[config.mk]
export PLATFORM = asap7
export DESIGN_NAME = serial_pad_reader
export DESIGN_NICKNAME = d
export VERILOG_FILES = /design/src/rtl/serial_pad_reader.sv
export SDC_FILE = /design/constraint.sdc
export NUM_CORES = 1
export LEC_CHECK = 0
export ABC_AREA = 1
export BUFFER_PORTS_ARGS = -buffer_cell BUFx3_ASAP7_75t_R
export CAP_MARGIN = 20
export CELL_PAD_IN_SITES_DETAIL_PLACEMENT = 2
export CELL_PAD_IN_SITES_GLOBAL_PLACEMENT = 2
export CORE_MARGIN = 1.5
export CORE_UTILIZATION = 43
export CORNER = BC
export DETAILED_ROUTE_END_ITERATION = 10
export GPL_ROUTABILITY_DRIVEN = 0
export PLACE_DENSITY = 0.92
export SYNTH_ARGS = -nofsm -noshare
export SYNTH_HDL_FRONTEND = slang
export SYNTH_SLANG_ARGS = --single-unit
[constraint.sdc]
# times in ps, capacitances in fF
create_clock -name CLOCK -period 585 [get_ports CLOCK]
set_input_delay 87.75 -clock CLOCK [delete_from_list [all_inputs] [get_ports CLOCK]]
set_output_delay 87.75 -clock CLOCK [all_outputs]
set_load 3 [all_outputs]
[src/rtl/serial_pad_reader.sv]
// Multi-pad NES/SNES serial poller: shared LATCH/PULSE, parallel DATA lanes.
// Publishes active-high button words with VALID, PRESENT and CHANGED.
module serial_pad_reader #(
  parameter int NUM_PADS    = 2,
  parameter int NUM_BITS    = 16,
  parameter int HALF_PERIOD = 162,
  parameter int GAP_TICKS   = 100
) (
  input  logic                         CLOCK,
  input  logic                         RESET,
  input  logic                         ENABLE,
  input  logic                         MODE,
  input  logic [NUM_PADS-1:0]          DATA,
  output logic                         LATCH,
  output logic                         PULSE,
  output logic [NUM_PADS*NUM_BITS-1:0] BUTTONS,
  output logic [NUM_PADS-1:0]          PRESENT,
  output logic [NUM_PADS-1:0]          CHANGED,
  output logic                         VALID
);

  localparam int PW = $clog2(HALF_PERIOD);
  localparam int GW = $clog2(GAP_TICKS + 1);
  localparam int KW = $clog2(NUM_BITS);

  typedef enum logic [2:0] {
    S_IDLE, S_LAT1, S_LAT2, S_HI, S_LO, S_DONE
  } state_t;

  state_t state, state_n;

  logic [PW-1:0] pre;
  logic          tick;
  logic [GW-1:0] gap_cnt;
  logic [KW-1:0] k, last;
  logic          nes;
  logic          latch_d, pulse_d;
  logic [NUM_PADS-1:0] seen;
  logic [NUM_BITS-1:0] lane [NUM_PADS];
  logic [NUM_BITS-1:0] pub  [NUM_PADS];
  logic [NUM_BITS-1:0] mask;

  assign tick = (pre == PW'(HALF_PERIOD - 1));
  assign last = nes ? KW'(7) : KW'(NUM_BITS - 1);
  assign mask = nes ? NUM_BITS'(8'hFF) : '1;

  always_ff @(posedge CLOCK) begin
    if (RESET)     pre <= '0;
    else if (tick) pre <= '0;
    else           pre <= pre + 1'b1;
  end

  always_ff @(posedge CLOCK) begin
    if (RESET) begin
      state <= S_IDLE;
      LATCH <= 1'b0;
      PULSE <= 1'b1;
    end else begin
      state <= state_n;
      LATCH <= latch_d;
      PULSE <= pulse_d;
    end
  end

  // The tick that runs the gap down to zero also launches the frame.
  always_comb begin
    state_n = state;
    unique case (state)
      S_IDLE:
        if (tick && ENABLE && gap_cnt <= GW'(1))
          state_n = S_LAT1;
      S_LAT1: if (tick) state_n = S_LAT2;
      S_LAT2: if (tick) state_n = S_HI;
      S_HI:   if (tick) state_n = S_LO;
      S_LO:
        if (tick)
          state_n = (k == last) ? S_DONE : S_HI;
      S_DONE: state_n = S_IDLE;
      default: state_n = S_IDLE;
    endcase
  end

  always_comb begin
    latch_d = (state_n == S_LAT1) || (state_n == S_LAT2);
    pulse_d = (state_n != S_LO);
  end

  always_comb begin
    for (int p = 0; p < NUM_PADS; p++)
      pub[p] = seen[p] ? (lane[p] & mask) : '0;
  end

  always_ff @(posedge CLOCK) begin
    if (RESET) begin
      gap_cnt <= '0;
      k       <= '0;
      nes     <= 1'b0;
      seen    <= '0;
      BUTTONS <= '0;
      PRESENT <= '0;
      CHANGED <= '0;
      VALID   <= 1'b0;
      for (int p = 0; p < NUM_PADS; p++)
        lane[p] <= '0;
    end else begin
      VALID   <= 1'b0;
      CHANGED <= '0;
      if (state == S_DONE)
        gap_cnt <= GW'(GAP_TICKS);
      else if (state == S_IDLE && tick && gap_cnt != '0)
        gap_cnt <= gap_cnt - 1'b1;
      if (state == S_IDLE && state_n == S_LAT1) begin
        nes  <= ~MODE;
        k    <= '0;
        seen <= '0;
        for (int p = 0; p < NUM_PADS; p++)
          lane[p] <= '0;
      end
      // A line that never reads high is floating or pulled low: no pad.
      if (state == S_HI && tick) begin
        for (int p = 0; p < NUM_PADS; p++) begin
          lane[p][k] <= ~DATA[p];
          seen[p]    <= seen[p] | DATA[p];
        end
      end
      if (state == S_LO && tick && k != last)
        k <= k + 1'b1;
      if (state == S_DONE) begin
        VALID   <= 1'b1;
        PRESENT <= seen;
        for (int p = 0; p < NUM_PADS; p++) begin
          BUTTONS[p*NUM_BITS +: NUM_BITS] <= pub[p];
          CHANGED[p] <=
            pub[p] != BUTTONS[p*NUM_BITS +: NUM_BITS];
        end
      end
    end
  end

endmodule

==> run metrics, run 1 <==
status finished clean; Yosys top cell area share 34.8%; IO Pins 45; final antenna-violating net count 0; critical path class reg2reg; Starting Density 43.7%; multi-input logic area 44.4 sq um; CTS resizes 0; PD cells 4950 nW/um^2; fin crit period a little over 300 ps; Hold Fails Final Rpt 0; Core ar. approximately 180 sq um; post-CTS setup buffers 0; Die H 16.7 um; clock latency on the worst-skew pair about 51 ps; ANT cells 0; unrepaired setup endpoints after global routing false; Final Cycle Share 51.6%; Cell Chain, Critical Path NOR2x2 > NAND2x2 > NOR2x2 > INVx3 > NAND2x2 > AOI21x1 > NAND2x2 > NOR2x2 > AOI21x1 > BUFx3 > NAND3x1 > NAND2x2; FF+latch count, synth 96; M2 WL 680 um; clock buffer count from CTS 9; CP required 626 ps; CP endpoint kind flop; Slowest cell on crit path DFFHQNx1; Leak ~57 nW; Die W 16.7 um; Routed wire per std cell around 2.3 um; share of layout cells above drive strength 1 25.5%; maximum operating frequency 3.31 GHz; cell mode on critical path NAND2x2; nets 667; Synth Area per Inst 0.128 sq um; first-pass GRT wire length 2810 um; Clock Sinks 96; Hold WC Path Type reg2reg; syn nets around 640; Worst Max-Slew Pin Slew 178 ps; CTS tree done; critical path launch point type flop; CP arrival 343 ps; drt drc 0; Synthesis Warnings 1; DR iter-0 viols roughly 150; die area 278 sq um; Post-synth top flop DFFHQNx1; vias in the first global route 5379; number of distinct library cells after synthesis 35; Max VDD drop 1.93 mV; top post-synthesis cells by area DFFHQNx1 (35%), NAND2x2 (6.7%), NOR2x1 (6.5%); Mapped Cells about 630; Synth Cell Area just over 80 sq um; Max FO, Critical Path 32; area grow syn2layout 8.13%; Yosys top cell by area DFFHQNx1; Routed WL 1760 um; Rows 50; Via Count between 5000 and 6000; Seq/Total Area, Yosys between 30% and 40%; detailed placer's ending HPWL about 1400 um; Pre-antenna DRT Iters 2; fin. max-slew vios 0; max-cap violations 0; gr ovfl total 0; Core Util, Final 47.2%; DR WL M4 between 70 and 80 um; CTS H-tree lvls 3; most common cell in the synthesized netlist INVx1; Clock Tree Buf Depth 2; dpl cells 750; Clock Tree Root BUFx4; I/O Buffers 44; CTS clk-pin slew, worst paths 23 ps; Via density 6.87; critical path's largest stage delay 59 ps; GRT Resource Usage Total 7.83%; final-layout fill cell count roughly 1100; Slew headroom 44.3%; number of hold buffers added after cts 0; top cells by count, synth INVx1 (119), DFFHQNx1 (96), NOR2x1 (60), NAND2x1 (57), OAI21x1 (38); WL M3 968 um; final count of negative-setup-slack endpoints 0; Finished Layout Cells about 770; Reg area roughly 28 sq um; largest net degree at the start of global routing 39; Setup TNS Final 0 ps; clock skew around 3.6 ps; fraction of registers with async set/reset 0%
==> final cells by class <==
class | count | area share, %
multi-input combinational | 384 | 51.0
sequential | 96 | 32.1
inverter | 124 | 6.33
timing repair buffer | 46 | 4.62
tap | 100 | 3.35
clock buffer | 11 | 1.69
clock inverter | 5 | 0.870
==> kinds of logic after synthesis <==
| kind of cell | synth area share (%) |
|---|---|
| xor gates and xnor gates | 5.77 |
| buffers and inverters | 10.1 |
| DFF | 34.8 |
| AOI/OAI and AO/OA | 16.2 |
| and+or+nand+nor | 33.2 |
==> where the power goes <==
group | internal (mW) | switching [mW]
Sequential | 0.246 | 0.00101
Clock | 0.0717 | 0.0986
Combinational | 0.00299 | 0.0105
==> critical path, delay by kind of cell (launching register included) <==
kind	cells	cell delay [ps]
simple gates	8	124
flops	1	59
buf+inv	2	57
compound gates	2	25
==> cells in the final DEF, fill, tap and decap left out, types with 2 or more instances in the layout <==
cell type  count
OR4x2          6
AO22x1         3
AND3x1        13
AND2x2         9
AO21x1        13
INVx3          2
DFFHQNx1      96
OA21x2        11
INVx1        119
INVx6          2
NOR2x2         6
OAI21x1       38
XOR2x2        28
OR5x1          3
NOR2x1        60
AO32x1        34
OAI22x1        2
NAND2x1       57
OR4x1          7
NAND2x2       37
INVx2          4
AOI21x1       12
NAND3x2        2
OR3x1          2
NAND3x1       31
BUFx3         46
AND4x1         4
BUFx4          9
==> sequential cells by signal, summed over array words and instances, names as in the netlist <==
| register | flops |
|---|---|
| seen | 2 |
| BUTTONS | 32 |
| state | 3 |
| nes | 1 |
| PRESENT | 2 |
| lane | 32 |
| CHANGED | 2 |
| LATCH | 1 |
| PULSE | 1 |
| VALID | 1 |
| pre | 8 |
| gap_cnt | 7 |
| k | 4 |
==> stage by stage <==
stage	power (mW)	instance area [sq um]	hold WS, ps	setup WS, ps
6_report	0.431	87.1	46.8	283
5_1_grt	0.440	87.1	47.4	273
4_1_cts	0.432	87.1	47.7	287
3_5_place_dp	0.271	84.9	46.5	258
3_3_place_gp	0.271	84.9	45.7	266
2_1_floorplan	0.271	80.6	48.8	332
==> metal layers <==
metal | vias up | GRT usage (%) | share of wire [%]
M1 | 2089 | - | -
M2 | 2974 | 16.2 | 39
M3 | 157 | 17.7 | 55
M4 | 42 | 1.43 | 4.1
M5 | 0 | 2.20 | 2.4
M6 | 0 | 0 | 0
M7 | - | 0 | 0
==> worst paths after layout <==
check / cells past startpoint / to / slack [ps] / from
worst max register to register: 12 / lane[0][14] / 283 / k[0]
worst min-delay path: 2 / PRESENT[1] / 47 / PRESENT[1]
worst max-delay path: 12 / lane[0][14] / 283 / k[0]
worst min register to register: 2 / PRESENT[1] / 47 / PRESENT[1]
Note: power is estimated with default switching activity, not from simulation.
==> run 2, diff against run 1 <==
--- a/config.mk
+++ b/config.mk
@@ -11,11 +11,11 @@
 export CELL_PAD_IN_SITES_DETAIL_PLACEMENT = 2
 export CELL_PAD_IN_SITES_GLOBAL_PLACEMENT = 2
 export CORE_MARGIN = 1.5
-export CORE_UTILIZATION = 43
+export CORE_UTILIZATION = 40
 export CORNER = BC
 export DETAILED_ROUTE_END_ITERATION = 10
 export GPL_ROUTABILITY_DRIVEN = 0
-export PLACE_DENSITY = 0.92
+export PLACE_DENSITY = 0.87
 export SYNTH_ARGS = -nofsm -noshare
 export SYNTH_HDL_FRONTEND = slang
 export SYNTH_SLANG_ARGS = --single-unit
==> constraint.sdc (replaced) <==
# times in ps, capacitances in fF
create_clock -name CLOCK -period 290 [get_ports CLOCK]
set_input_delay 43.5 -clock CLOCK [delete_from_list [all_inputs] [get_ports CLOCK]]
set_output_delay 43.5 -clock CLOCK [all_outputs]
set_load 3 [all_outputs]
==> run 2 against run 1 <==
Sequential cell count unchanged. Worst setup slack worse by 270 ps. Register-to-register slack worse by 270 ps. Combinational power up 110%.
==> run metrics, run 2 (synthesis results as in run 1) <==
largest net degree at the start of global routing 39 (unchanged); Hold EP seen[0]; area grow syn2layout 8.40%; Routed wire per std cell 2.18 um (-5.2%); CTS resizes 0 (unchanged); final-layout fill cell count 1244 (+9.1%); hold path start DATA[0]; Switching Power 0.206 mW (+87%); PD cells 9690 nW/um^2 (+96%); Core ar. 199 sq um (+7.7%); I/O Buffers 44 (unchanged); Hold Fails Final Rpt 0 (unchanged); Final Cycle Share 95.9% (+44 points); Sw Ratio 24.3% (-1.2 points); Core Util, Final 44.0% (-3.3 points); detailed placer's ending HPWL 1320 um (-4.3%); clock skew 3.80 ps (+0.250 ps); clock buffer count from CTS 9 (unchanged); fin area 87.3 sq um (+0.25%); DR iter-0 viols 94 (-39%); Clock Tree Root BUFx4; gr ovfl total 0 (unchanged); dpl cells 759 (+1.2%); share of layout cells above drive strength 1 26.0% (+0.44 points); drt drc 0 (unchanged); CP arrival 318 ps (-25 ps); max-cap violations 0 (unchanged); multi-input logic area 44.4 sq um (unchanged); CTS H-tree lvls 3 (unchanged); final worst slack 11.9 ps (-271 ps); Finished Layout Cells 774 (+1.0%); Starting Density 40.6% (-3.1 points); Pre-antenna DRT Iters 4 (+2); worst hold stages 3 (+1); critical path launch point type flop; Seq pwr share 58.9% (+1.6 points); Die H 17.2 um (+3.0%); Pwr Total 0.846 mW (+96%); clock power share 37.7% (-1.8 points); critical path class reg2reg; Rows 52 (+4.0%); CP endpoint kind flop; Slew headroom 67.2% (+23 points); IO Pins 45 (unchanged); maximum operating frequency 3.60 GHz (+8.5%); Cell Area, Placed 85.5 sq um (+0.79%); Via Count 5300 (+0.72%); Routed WL 1690 um (-4.3%); unrepaired setup endpoints after global routing false; Setup TNS Final 0 ps (unchanged); clock latency on the worst-skew pair 50 ps (about the same); most frequent cells in the layout INVx1 (119), DFFHQNx1 (96), NOR2x1 (60), NAND2x1 (57), BUFx3 (49); CTS clk-pin slew, worst paths 23 ps (about the same); final antenna-violating net count 0 (unchanged); Max FO, Critical Path 32 (unchanged); first-pass GRT wire length 2740 um (-2.6%); post-CTS setup buffers 0 (unchanged); number of hold buffers added after cts 0 (unchanged); Via density 6.85 (-0.32%); Clock Sinks 96 (unchanged); status finished clean; Leak 57.8 nW (+0.87%); Min Hold Slack 7.14 ps (-39.6 ps); Max VDD drop 2.57 mV (+33%); pre-CTS setup slack 20.5 ps (-238 ps); reg2reg setup slack 12 ps (-271 ps); Pint 0.640 mW (+100%); die area 296 sq um (+6.1%); FF-to-FF Start pre[2]; Reg area 28.0 sq um (unchanged); biggest regs BUTTONS (32), lane (32), pre (8); final count of negative-setup-slack endpoints 0 (unchanged); fin. max-slew vios 0 (unchanged); Worst Max-Slew Pin Slew 105 ps (-73.3 ps); Comb pwr share 3.4% (+0.2 points); worst r2r dst lane[0][12]; vias in the first global route 5373 (-0.11%); CTS tree done; ANT cells 0 (unchanged); Hold WC Path Type in2reg; fin crit period 278 ps (-23.6 ps); CP required 330 ps (-296 ps); Die W 17.2 um (+3.0%); worst reg2reg path depth 12 (unchanged); commonest non-fill, non-tap cell in the layout INVx1; nets 672 (+0.75%); GRT Resource Usage Total 7.11% (-0.73 points); Clock Tree Buf Depth 2 (unchanged)
-- run 2: how the worst max path moves through the flow --
stage / startpoint / endpoint / slack (ps) / cells past startpoint
floorplan: k[1] / lane[0][10] / 41 / 12
global placement: pre[2] / lane[0][8] / 30 / 12
detailed placement: pre[2] / lane[0][24] / 20 / 12
CTS: pre[2] / lane[0][24] / 20 / 12
global route: pre[2] / lane[0][24] / 2 / 12
finish: pre[2] / lane[0][12] / 12 / 12
-- run 2: layer usage --
metal	share of wire (%)	wire [um]	GRT usage [%]	up-vias
M2	40	667	15.3	2987
M3	54	917	15.8	173
M7	0	0	0	-
M6	0	0	0	0
M1	-	-	-	2097
M5	2.0	33	1.69	0
M4	4.1	70	1.29	43
-- run 2: critical path: stages (launching register included) --
cell and delay [ps]:
DFFHQNx1 52, INVx2 15, NOR2x1 10, NAND2x1 14, NOR2x2 19, NAND2x2 19, AOI21x1 15, NAND2x2 17
NOR2x2 13, AOI21x1 12, BUFx6f 26, NAND3x1 19, NAND2x2 11
-- run 2: power groups by stage --
stage	combinational (mW)	clock (mW)	sequential (mW)
2_1_floorplan	0.0278	0	0.519
3_3_place_gp	0.0288	0	0.519
3_5_place_dp	0.0293	0	0.519
4_1_cts	0.0293	0.320	0.498
5_1_grt	0.0306	0.335	0.498
6_report	0.0291	0.319	0.498
-- run 2: area by class of cell --
type | instances | area share, %
Inverter | 124 | 6.31
Tap cell | 104 | 3.47
Clock buffer | 12 | 1.72
Clock inverter | 3 | 0.317
Timing Repair Buffer | 51 | 5.24
Multi-Input combinational cell | 384 | 50.9
Sequential cell | 96 | 32.1
